$ cat src/rtl/musa_ctrl_pkg.sv
// Shared encodings for the MUSA main control unit: opcodes, functs, select enums,
// FSM states and the packed datapath control bundle.
package musa_ctrl_pkg;

    localparam logic [5:0] OP_R_TYPE = 6'b000000;
    localparam logic [5:0] OP_ADDI   = 6'b000001;
    localparam logic [5:0] OP_SUBI   = 6'b000010;
    localparam logic [5:0] OP_ANDI   = 6'b000011;
    localparam logic [5:0] OP_ORI    = 6'b000100;
    localparam logic [5:0] OP_LW     = 6'b000101;
    localparam logic [5:0] OP_SW     = 6'b000110;
    localparam logic [5:0] OP_CMP    = 6'b000111;
    localparam logic [5:0] OP_JPC    = 6'b001000;
    localparam logic [5:0] OP_BRFL   = 6'b001001;
    localparam logic [5:0] OP_JR     = 6'b001010;
    localparam logic [5:0] OP_CALL   = 6'b001011;
    localparam logic [5:0] OP_RET    = 6'b001100;
    localparam logic [5:0] OP_HALT   = 6'b111111;

    localparam logic [5:0] FN_ADD  = 6'b100000;
    localparam logic [5:0] FN_SUB  = 6'b100010;
    localparam logic [5:0] FN_AND  = 6'b100100;
    localparam logic [5:0] FN_OR   = 6'b100101;
    localparam logic [5:0] FN_NOT  = 6'b100111;
    localparam logic [5:0] FN_NOP  = 6'b000000;
    localparam logic [5:0] FN_MULT = 6'b011000;
    localparam logic [5:0] FN_DIV  = 6'b011010;

    typedef enum logic [2:0] {
        ALU_ADDR  = 3'b000,
        ALU_RTYPE = 3'b010,
        ALU_IMM   = 3'b011,
        ALU_BRFL  = 3'b101,
        ALU_CMP   = 3'b110
    } alu_op_t;

    typedef enum logic [1:0] {
        SRC_A_NONE = 2'b00,
        SRC_A_REG  = 2'b10
    } data_a_s_t;

    typedef enum logic [1:0] {
        SRC_B_IMM = 2'b00,
        SRC_B_REG = 2'b01,
        SRC_B_PC  = 2'b10
    } data_b_s_t;

    typedef enum logic [2:0] {
        PC_STACK = 3'b000,
        PC_REG   = 3'b001,
        PC_SEQ   = 3'b010,
        PC_JUMP  = 3'b011,
        PC_HALT  = 3'b100
    } pc_src_t;

    typedef enum logic [2:0] {
        ST_FETCH,
        ST_DECODE,
        ST_EXEC,
        ST_MEM,
        ST_MD_WAIT,
        ST_WB,
        ST_HALT
    } state_t;

    typedef struct packed {
        logic      reg_dst;
        logic      mem_read;
        logic      mem_to_reg;
        logic      mem_write;
        logic      reg_write;
        logic      push;
        logic      pop;
        alu_op_t   alu_op;
        data_a_s_t data_a_s;
        data_b_s_t data_b_s;
        pc_src_t   pc_src;
    } ctrl_bundle_t;

endpackage

$ cat src/rtl/musa_ctrl_decode.sv
// Combinational instruction decoder: opcode/funct to control bundle plus the
// class flags the sequencer branches on.
module musa_ctrl_decode
    import musa_ctrl_pkg::*;
#(
    parameter int DATA_WIDTH = 32
) (
    input  logic [DATA_WIDTH-1:0] instruction_i,
    output ctrl_bundle_t          ctrl_o,
    output logic                  is_mem_o,
    output logic                  is_md_o,
    output logic                  is_halt_o,
    output logic                  is_illegal_o
);

    logic [5:0] opcode;
    logic [5:0] funct;
    logic       unused_fields;

    assign opcode        = instruction_i[DATA_WIDTH-1 -: 6];
    assign funct         = instruction_i[5:0];
    assign unused_fields = ^instruction_i[DATA_WIDTH-7:6];

    always_comb begin
        ctrl_o        = '0;
        ctrl_o.pc_src = PC_SEQ;
        is_mem_o      = 1'b0;
        is_md_o       = 1'b0;
        is_halt_o     = 1'b0;
        is_illegal_o  = 1'b0;
        case (opcode)
            OP_R_TYPE: begin
                if (funct inside {FN_ADD, FN_SUB, FN_AND, FN_OR, FN_NOT, FN_NOP, FN_MULT, FN_DIV}) begin
                    ctrl_o.reg_dst   = 1'b1;
                    ctrl_o.reg_write = 1'b1;
                    ctrl_o.alu_op    = ALU_RTYPE;
                    ctrl_o.data_a_s  = SRC_A_REG;
                    ctrl_o.data_b_s  = SRC_B_REG;
                    is_md_o          = (funct == FN_MULT) || (funct == FN_DIV);
                end else begin
                    is_illegal_o = 1'b1;
                end
            end
            OP_ADDI, OP_SUBI, OP_ANDI, OP_ORI: begin
                ctrl_o.reg_write = 1'b1;
                ctrl_o.alu_op    = ALU_IMM;
                ctrl_o.data_a_s  = SRC_A_REG;
            end
            OP_LW: begin
                ctrl_o.mem_read   = 1'b1;
                ctrl_o.mem_to_reg = 1'b1;
                ctrl_o.reg_write  = 1'b1;
                ctrl_o.data_a_s   = SRC_A_REG;
                is_mem_o          = 1'b1;
            end
            OP_SW: begin
                ctrl_o.mem_write = 1'b1;
                ctrl_o.data_a_s  = SRC_A_REG;
                is_mem_o         = 1'b1;
            end
            OP_CMP: begin
                ctrl_o.alu_op   = ALU_CMP;
                ctrl_o.data_a_s = SRC_A_REG;
                ctrl_o.data_b_s = SRC_B_REG;
            end
            OP_JPC: begin
                ctrl_o.data_b_s = SRC_B_PC;
                ctrl_o.pc_src   = PC_JUMP;
            end
            OP_BRFL: begin
                ctrl_o.alu_op   = ALU_BRFL;
                ctrl_o.data_a_s = SRC_A_REG;
                ctrl_o.pc_src   = PC_REG;
            end
            OP_JR:   ctrl_o.pc_src = PC_REG;
            OP_CALL: begin
                ctrl_o.push   = 1'b1;
                ctrl_o.pc_src = PC_REG;
            end
            OP_RET: begin
                ctrl_o.pop    = 1'b1;
                ctrl_o.pc_src = PC_STACK;
            end
            OP_HALT: begin
                ctrl_o.pc_src = PC_HALT;
                is_halt_o     = 1'b1;
            end
            // Unknown opcodes fall through as a NOP so the commit still retires them.
            default: is_illegal_o = 1'b1;
        endcase
    end

endmodule

$ cat src/rtl/musa_control_fsm.sv
// Multi-cycle main control unit of the MUSA core: fetch handshake, registered
// control bundle, memory / mult-div wait sequencing with timeouts, commit strobe.
//
// state      | meaning
// FETCH      | ready for an instruction, bundle cleared
// DECODE     | IR latched, bundle registered at exit
// EXEC       | bundle visible, illegal / md_start pulses
// MEM        | waiting for mem_ack, bounded by MEM_WAIT_MAX
// MD_WAIT    | waiting for md_done, bounded by MD_WAIT_MAX
// WB         | single-cycle commit
// HALT       | absorbing until reset
module musa_control_fsm
    import musa_ctrl_pkg::*;
#(
    parameter int DATA_WIDTH   = 32,
    parameter int MEM_WAIT_MAX = 15,
    parameter int MD_WAIT_MAX  = 63
) (
    input  logic                  clk_i,
    input  logic                  rst_ni,
    input  logic [DATA_WIDTH-1:0] instruction_i,
    input  logic                  instr_valid_i,
    output logic                  instr_ready_o,
    input  logic                  mem_ack_i,
    input  logic                  md_done_i,
    output logic                  md_start_o,
    output logic                  reg_dst_o,
    output logic                  mem_read_o,
    output logic                  mem_to_reg_o,
    output logic                  mem_write_o,
    output logic                  reg_write_o,
    output logic                  push_o,
    output logic                  pop_o,
    output logic [2:0]            alu_op_o,
    output logic [1:0]            data_a_s_o,
    output logic [1:0]            data_b_s_o,
    output logic [2:0]            pc_src_o,
    output logic                  commit_o,
    output logic                  illegal_o,
    output logic                  bus_err_o,
    output logic                  halted_o
);

    localparam int CNT_W = $clog2(((MEM_WAIT_MAX > MD_WAIT_MAX) ? MEM_WAIT_MAX : MD_WAIT_MAX) + 1);
    localparam logic [CNT_W-1:0] MEM_LIM = CNT_W'(MEM_WAIT_MAX);
    localparam logic [CNT_W-1:0] MD_LIM  = CNT_W'(MD_WAIT_MAX);

    state_t                state_q, state_d;
    ctrl_bundle_t          bundle_q, bundle_d;
    logic [CNT_W-1:0]      cnt_q, cnt_d;
    logic [DATA_WIDTH-1:0] ir_q;

    ctrl_bundle_t dec_ctrl;
    logic         dec_mem, dec_md, dec_halt, dec_illegal;

    musa_ctrl_decode #(.DATA_WIDTH(DATA_WIDTH)) u_decode (
        .instruction_i (ir_q),
        .ctrl_o        (dec_ctrl),
        .is_mem_o      (dec_mem),
        .is_md_o       (dec_md),
        .is_halt_o     (dec_halt),
        .is_illegal_o  (dec_illegal)
    );

    always_ff @(posedge clk_i or negedge rst_ni) begin
        if (!rst_ni) begin
            state_q  <= ST_FETCH;
            bundle_q <= '0;
            cnt_q    <= '0;
            ir_q     <= '0;
        end else begin
            state_q  <= state_d;
            bundle_q <= bundle_d;
            cnt_q    <= cnt_d;
            if (instr_ready_o && instr_valid_i) ir_q <= instruction_i;
        end
    end

    always_comb begin
        state_d       = state_q;
        bundle_d      = bundle_q;
        cnt_d         = cnt_q;
        instr_ready_o = 1'b0;
        md_start_o    = 1'b0;
        commit_o      = 1'b0;
        illegal_o     = 1'b0;
        bus_err_o     = 1'b0;
        halted_o      = 1'b0;
        case (state_q)
            ST_FETCH: begin
                instr_ready_o = 1'b1;
                if (instr_valid_i) state_d = ST_DECODE;
            end
            ST_DECODE: begin
                bundle_d = dec_ctrl;
                state_d  = ST_EXEC;
            end
            ST_EXEC: begin
                illegal_o = dec_illegal;
                cnt_d     = '0;
                if (dec_mem) begin
                    state_d = ST_MEM;
                end else if (dec_md) begin
                    md_start_o = 1'b1;
                    state_d    = ST_MD_WAIT;
                end else if (dec_halt) begin
                    state_d = ST_HALT;
                end else begin
                    state_d = ST_WB;
                end
            end
            ST_MEM: begin
                // The strobes drop once the access completes; the rest of the bundle
                // stays up for the writeback.
                if (mem_ack_i) begin
                    bundle_d.mem_read  = 1'b0;
                    bundle_d.mem_write = 1'b0;
                    state_d            = ST_WB;
                end else if (cnt_q == MEM_LIM) begin
                    bus_err_o = 1'b1;
                    bundle_d  = '0;
                    state_d   = ST_FETCH;
                end else begin
                    cnt_d = cnt_q + 1'b1;
                end
            end
            ST_MD_WAIT: begin
                if (md_done_i) begin
                    state_d = ST_WB;
                end else if (cnt_q == MD_LIM) begin
                    bus_err_o = 1'b1;
                    bundle_d  = '0;
                    state_d   = ST_FETCH;
                end else begin
                    cnt_d = cnt_q + 1'b1;
                end
            end
            ST_WB: begin
                commit_o = 1'b1;
                bundle_d = '0;
                state_d  = ST_FETCH;
            end
            ST_HALT: halted_o = 1'b1;
            default: begin
                bundle_d = '0;
                state_d  = ST_FETCH;
            end
        endcase
    end

    assign reg_dst_o    = bundle_q.reg_dst;
    assign mem_read_o   = bundle_q.mem_read;
    assign mem_to_reg_o = bundle_q.mem_to_reg;
    assign mem_write_o  = bundle_q.mem_write;
    assign reg_write_o  = bundle_q.reg_write;
    assign push_o       = bundle_q.push;
    assign pop_o        = bundle_q.pop;
    assign alu_op_o     = bundle_q.alu_op;
    assign data_a_s_o   = bundle_q.data_a_s;
    assign data_b_s_o   = bundle_q.data_b_s;
    assign pc_src_o     = bundle_q.pc_src;

endmodule

$ cat config.mk
export PLATFORM = asap7
export DESIGN_NAME = musa_control_fsm
export DESIGN_NICKNAME = d
export VERILOG_FILES = /design/src/rtl/musa_ctrl_pkg.sv /design/src/rtl/musa_ctrl_decode.sv /design/src/rtl/musa_control_fsm.sv
export SDC_FILE = /design/constraint.sdc
export NUM_CORES = 1
export LEC_CHECK = 0
export BUFFER_PORTS_ARGS = -buffer_cell BUFx2_ASAP7_75t_R
export CORE_MARGIN = 1.5
export CORE_UTILIZATION = 52
export CORNER = BC
export CTS_CLUSTER_SIZE = 30
export DETAILED_ROUTE_END_ITERATION = 6
export PLACE_DENSITY = 0.76
export SYNTH_ARGS = -nofsm -noshare
export SYNTH_HDL_FRONTEND = slang
export SYNTH_SLANG_ARGS = --single-unit
$ cat constraint.sdc
# times in ps, capacitances in fF
create_clock -name clk_i -period 466 [get_ports clk_i]
set_clock_uncertainty 15 [all_clocks]
set_input_delay 93.2 -clock clk_i [delete_from_list [all_inputs] [get_ports clk_i]]
set_output_delay 93.2 -clock clk_i [all_outputs]
set_load 0.5 [all_outputs]
==> results of run 1 <==
critical path: cells and delay by family, from the launching register on:
family                 cells  cell delay [ps]
flip-flops                 1               73
AND/OR/NAND/NOR            3               78
AO/OA/AOI/OAI              2               30
buffers and inverters      1               13
metal layers:
layer / vias up / part of all wire / GRT usage
M2: 1271 / 0.38 / 0.138
M7: - / 0 / 0
M6: 0 / 0 / 0
M3: 137 / 0.48 / 0.120
M4: 22 / 0.11 / 0.0229
M5: 0 / 0.033 / 0.0179
M1: 916 / - / -
power groups by stage:
stage / registers (mW) / clock network [mW] / logic [mW]
2_1_floorplan: 0.0817 / 0 / 0.00333
3_3_place_gp: 0.0818 / 0 / 0.00879
3_5_place_dp: 0.0818 / 0 / 0.00888
4_1_cts: 0.0790 / 0.0649 / 0.00888
5_1_grt: 0.0791 / 0.0685 / 0.00959
6_report: 0.0790 / 0.0643 / 0.00891
synthesized netlist by cell type, types with 2 or more instances:
master       number  area [sq um]
OAI22x1           8          1.17
BUFx2            12         0.875
OA211x2           6         0.700
OR3x1             8         0.700
AND3x1           13          1.14
OAI21x1           7         0.816
AO32x1            7         0.816
XNOR2x2           2         0.321
AO21x1           26          2.27
AOI22x1           3         0.437
OR2x2             5         0.437
AND4x1            2         0.204
NOR2x1           21          1.84
DFFASRHQNx1      37          14.0
AOI211x1          2         0.350
OR4x1             5         0.510
NAND2x1          19          1.66
INVx1            32          1.40
AND2x2            7         0.612
AO221x1           2         0.292
OA21x2            4         0.408
cell type report:
class,count,area (sq um),share of cell area
inverters,32,1.40,0.0371
multi-input cells,155,15.6,0.414
flip-flops and latches,37,14.0,0.372
well taps,56,1.63,0.0433
clock buffers,7,0.612,0.0162
repair buffers,38,2.77,0.0734
tie cells,38,1.66,0.0440
cells by family after synthesis:
group / Yosys count / synth area share
simple gates: 86 / 0.243
compound gates: 66 / 0.230
buf+inv: 45 / 0.0735
flops: 37 / 0.437
xor+xnor: 2 / 0.00999
other cells: 2 / 0.00272
fa+ha+maj: 1 / 0.00409
worst paths after layout:
path                                                from  slack [ps]  depth (start not counted)                         to
worst max-delay path                ir_q[26]$_DFFE_PN0P_         124                          6                  illegal_o
worst min-delay path            mem_to_reg_o$_DFFE_PN0P_          23                          1   mem_to_reg_o$_DFFE_PN0P_
worst max register to register    state_q[0]$_DFFE_PN0P_         224                          5       cnt_q[1]$_DFFE_PN0P_
worst min register to register  mem_to_reg_o$_DFFE_PN0P_          23                          1   mem_to_reg_o$_DFFE_PN0P_
max in group asynchronous                         rst_ni         353                          1  data_a_s_o[1]$_DFFE_PN0P_
min in group asynchronous                         rst_ni          54                          1       cnt_q[5]$_DFFE_PN0P_
through the flow:
| stage | cell area [sq um] | setup WS [ps] | instances |
|---|---|---|---|
| final | 37.7 | 124 | 363 |
| after CTS | 37.7 | 125 | 363 |
| after global routing | 37.7 | 115 | 363 |
| after detailed placement | 37.1 | 170 | 356 |
| after global placement | 37.1 | 169 | 356 |
| after floorplan | 33.7 | 202 | 275 |
flip-flops by register name (all words and copies together) (netlist names):
| register | count |
|---|---|
| cnt_q | 6 |
| alu_op_o | 3 |
| mem_write_o | 1 |
| push_o | 1 |
| pc_src_o | 3 |
| mem_to_reg_o | 1 |
| data_a_s_o | 1 |
| ir_q | 12 |
| data_b_s_o | 2 |
| state_q | 3 |
| reg_write_o | 1 |
| reg_dst_o | 1 |
| mem_read_o | 1 |
| pop_o | 1 |
cells in the final DEF (no fill, tap or decap), types with 6 or more instances in the layout:
cell type	Yosys	routed
OAI21x1	7	7
BUFx2	12	44
OR3x1	8	8
TIEHIx1	1	37
AND2x2	7	7
NAND2x1	19	19
OA211x2	6	6
AO32x1	7	7
OAI22x1	8	8
INVx1	32	32
AO21x1	26	26
DFFASRHQNx1	37	37
NOR2x1	21	21
AND3x1	13	13
==> run_results.csv, run 1 <==
group,metric,value,unit
grt,first_global_vias,2128,
timing,slew_viol_final,0,
grt,grt_pass1_wl,973,um
clock_network,hold_buffers,0,
detailed_routing,wl_m3,286,um
finish,final_util,0.638,
finish,syn_to_final_growth,17.5,%
worst_setup_path,critPathLaunchType,"flop",
detailed_routing,vias_per_cell,6.46,
power,p_leak,20.1,nW
clock_network,clk_pin_slew,24,ps
worst_setup_path,cpMaxStageDelayCell,"DFFASRHQNx1",
worst_setup_path,cpMostUsedCell,"AO21x1",
power,p_comb_frac,0.059,
floorplanning,core_area,59.2,sq um
clock_network,post-cts-setup-buffers,0,
detailed_routing,drt_iter0_drc,60,
power,switching_power,0.0440,mW
clock_network,ctsResizeCount,0,
timing,worst_pin_slew,120,ps
clock_network,numCtsBuffers,5,
worst_setup_path,required,358,ps
place,placement.io_buffers,38,
worst_setup_path,crit_fanout,12,
finish,drive_gt1_frac,0.238,
yosys,yosysWarnings,1,
worst_setup_path,max_stage_delay,73,ps
finish,antenna_cells,0,
grt,grt_usage,0.0613,
power,peakVddDrop,1.22,mV
timing,hold_violations,0,
yosys,ys_types,32,
detailed_routing,dr_wl_m4,65,um
worst_setup_path,end_kind,"output pin",
worst_setup_path,critPathArrivalTime,233,ps
detailed_routing,vias,2346,
clock_network,cts_sinks,37,
place,place.gp.congestion,0.559,
power,fin_total_pwr,0.152,mW
grt,gr-total-overflow,0,
flow_run,maxCapViolations,0,
detailed_routing,drt_first_pass_iters,3,
timing,hold_ws,23.1,ps
grt,grt_max_degree,38,
clock_network,cts.path.max_buffers,2,
power,switching_share,0.289,
outcome,outcome,"finished clean",
timing,min_period,342,ps
floorplanning,dieWidth,10.9,um
yosys,synth-seq-area-share,0.437,
worst_setup_path,worstPathCellList,"NAND2x1 -> OR2x2 -> AO21x1 -> AO21x1 -> AND4x1 -> BUFx2",
yosys,syn_area_per_cell,0.134,sq um
detailed_routing,wirelength_m2,226,um
timing,rsz0062_at_grt,"false",
hold_path,hold_path.class,"reg2reg",
timing,fmax,2930,MHz
detailed_routing,routed_wl,599,um
clock_network,cts_tree,"done",
worst_setup_path,crit_type,"reg2out",
timing,fin_tns_setup,0,ps
power,p_clk_frac,0.422,
detailed_routing,antenna_left,0,
timing,finalSetupViolCount,0,
floorplanning,start_util,0.543,
place,dp_hpwl,458,um
timing,min_period_over_period,0.733,
finish,final_nets,344,
clock_network,htree_num_levels,2,
floorplanning,io_pins,60,
clock_network,clock_latency,38,ps
floorplanning,dieArea,118,sq um
yosys,syn_area,32.1,sq um
yosys,ys_seq_elements,37,
yosys,async_reset_ff_frac,1.00,
power,p_seq_frac,0.519,
clock_network,cts_root_buf,"BUFx2",
power,power_density,4030,nW/um^2
finish,fill_cells,351,
detailed_routing,drc_errors,0,
power,p_int,0.108,mW
floorplanning,die_h,10.9,um
detailed_routing,wl_per_cell,1.65,um
yosys,syn_inst,239,
yosys,synth-main-ff-cell,"DFFASRHQNx1",
timing,relSlewSlack,0.624,
floorplanning,rows,28,
(Power assumes the default switching activity.)
==> run 2, diff against run 1 <==
CORE_UTILIZATION = 49   (was 52)
clock period = 290 ps   (was 466 ps; I/O delays follow)
==> run 2 against run 1 <==
Against the previous run:
- via count up 2.9%
- sequential share of layout area down 1.7 points
- critical path depth unchanged
- cell area up 4.8%
- clock-buffer cell count unchanged
- global-route usage about the same
- utilization down 1.0 points
- critical endpoint unchanged
- largest cell class unchanged
==> run_results.csv, run 2 (same netlist as run 1, synthesis figures left out) <==
group,metric,value,unit
finish,stdcell_area,39.5,sq um
finish,final_cell_mix,"BUFx2, DFFASRHQNx1, TIEHIx1, INVx1, AO21x1",
place,pre_cts_ws,43.8,ps
place,placement.io_buffers,38,
worst_setup_path,reg2reg_slack,46,ps
timing,rsz0062_at_grt,"false",
finish,drive_gt1_frac,0.281,
grt,top_usage_layer,"M2",
grt,first_global_vias,2198,
worst_setup_path,worstPathCellList,"XNOR2x2 -> NOR2x1 -> NAND2x1 -> AND2x2 -> AND4x1 -> BUFx2",
worst_setup_path,critPathLaunchType,"flop",
finish,regMostFlops,"ir_q",
detailed_routing,drt_iter0_drc,70,
timing,fmax,3550,MHz
detailed_routing,wl_per_cell,1.58,um
finish,final_cells,382,
grt,grtUsagem2,0.136,
clock_network,cts.path.max_buffers,2,
finish,largest_reg_flops,12,
clock_network,hold_buffers,0,
clock_network,htree_num_levels,2,
grt,grt_usage,0.0611,
power,p_leak,22.3,nW
timing,hold_violations,0,
floorplanning,dieWidth,11.1,um
flow_run,maxCapViolations,0,
timing,finalSetupViolCount,0,
power,power_density,6930,nW/um^2
timing,worst_pin_slew,114,ps
power,p_clk_frac,0.485,
place,placed_cell_area,37.6,sq um
timing,min_period,281,ps
power,switching_share,0.285,
finish,largest_registers,"ir_q: 12 flops, cnt_q: 6 flops",
place,place.gp.congestion,0.535,
place,place_inst,363,
place,dp_hpwl,457,um
timing,slew_viol_final,0,
worst_setup_path,critPathArrivalTime,208,ps
floorplanning,io_pins,60,
floorplanning,rows,29,
worst_setup_path,crit_type,"reg2out",
grt,grt_max_degree,38,
worst_setup_path,crit_start,"ir_q[26]$_DFFE_PN0P_",
clock_network,clk_pin_slew,28,ps
worst_setup_path,crit_fanout,5,
finish,final_nets,360,
worst_setup_path,r2r_start,"state_q[2]$_DFFE_PN0P_",
detailed_routing,drt_first_pass_iters,3,
grt,grtUsagem3,0.116,
worst_setup_path,cpMaxStageDelayCell,"DFFASRHQNx1",
worst_setup_path,max_stage_delay,59,ps
finish,mostFrequentLayoutCell,"BUFx2",
worst_setup_path,required,217,ps
worst_setup_path,end_kind,"output pin",
timing,relSlewSlack,0.642,
power,p_seq_frac,0.463,
floorplanning,core_area,63.0,sq um
timing,layout_setup_ws,8.70,ps
outcome,outcome,"finished clean",
timing,fin_tns_setup,0,ps
power,switching_power,0.0782,mW
clock_network,cts_sinks,37,
grt,gr-total-overflow,0,
floorplanning,dieArea,123,sq um
clock_network,cts_root_buf,"BUFx2",
power,peakVddDrop,2.10,mV
floorplanning,die_h,11.1,um
power,p_int,0.196,mW
worst_setup_path,path_buf_inv,1,
clock_network,numCtsBuffers,5,
detailed_routing,drc_errors,0,
grt,grt_pass1_wl,998,um
hold_path,hold_path.class,"in2reg",
detailed_routing,routed_wl,602,um
finish,syn_to_final_growth,23.1,%
detailed_routing,vias,2414,
worst_setup_path,cp_top_family,"simple AND/OR/NAND/NOR gates",
clock_network,clock_latency,39,ps
hold_path,min_from,"instruction_i[27]",
grt,grtUsagem4,0.0271,
timing,min_period_over_period,0.970,
clock_network,cts_tree,"done",
power,p_comb_frac,0.052,
detailed_routing,vias_per_cell,6.32,
floorplanning,start_util,0.510,
detailed_routing,antenna_left,0,
finish,antenna_cells,0,
[run 2: power by group through the flow]
stage / combinational, mW / sequential (mW) / clock (mW)
2_1_floorplan: 0.00534 / 0.131 / 0
3_3_place_gp: 0.0142 / 0.131 / 0
3_5_place_dp: 0.0142 / 0.131 / 0
4_1_cts: 0.0142 / 0.127 / 0.135
5_1_grt: 0.0156 / 0.127 / 0.140
6_report: 0.0143 / 0.127 / 0.133
[run 2: final cells by class]
class / count / area (sq um)
Timing Repair Buffer: 54 / 4.23
Multi-Input combinational cell: 155 / 15.7
Inverter: 32 / 1.40
Clock inverter: 1 / 0.102
Fill cell: 374 / 23.5
Sequential cell: 37 / 14.0
Tap cell: 58 / 1.69
Clock buffer: 7 / 0.773
Tie cell: 38 / 1.66
[run 2: per-stage QoR]
stage               utilization  hold slack (ps)  total power [mW]
floorplan                     -             21.9             0.137
global placement          0.597             23.1             0.146
detailed placement        0.597             23.5             0.146
CTS                       0.618             12.3             0.276
global route              0.628             10.7             0.282
finish                    0.628             13.4             0.274
[run 2: routing by layer]
metal,routed length [um],share of wire,vias up
M1,-,-,949
M2,225,0.37,1306
M3,285,0.47,136
M4,67,0.11,23
M5,24,0.040,0
M6,0,0,0
M7,0,0,-
[run 2: what timing repair did]
item,CTS,global route
gates resized for setup,0,1
setup endpoints to repair,1,1
pin swaps,0,3
setup buffers,4,7
[run 2: worst paths after layout]
path	end	cells after the start
max	illegal_o	6
min	ir_q[27]$_DFFE_PN0P_	2
max reg2reg	cnt_q[1]$_DFFE_PN0P_	5
min reg2reg	pc_src_o[0]$_DFFE_PN0P_	1
max in group asynchronous	ir_q[30]$_DFFE_PN0P_	1
min in group asynchronous	cnt_q[5]$_DFFE_PN0P_	1
[run 2: worst register-to-register path, stage by stage (launching register included)]
cell and delay [ps]:
DFFASRHQNx1 66, INVx1 30, AND3x2 37, NOR2x1 21
OR3x1 41, OAI22x1 20
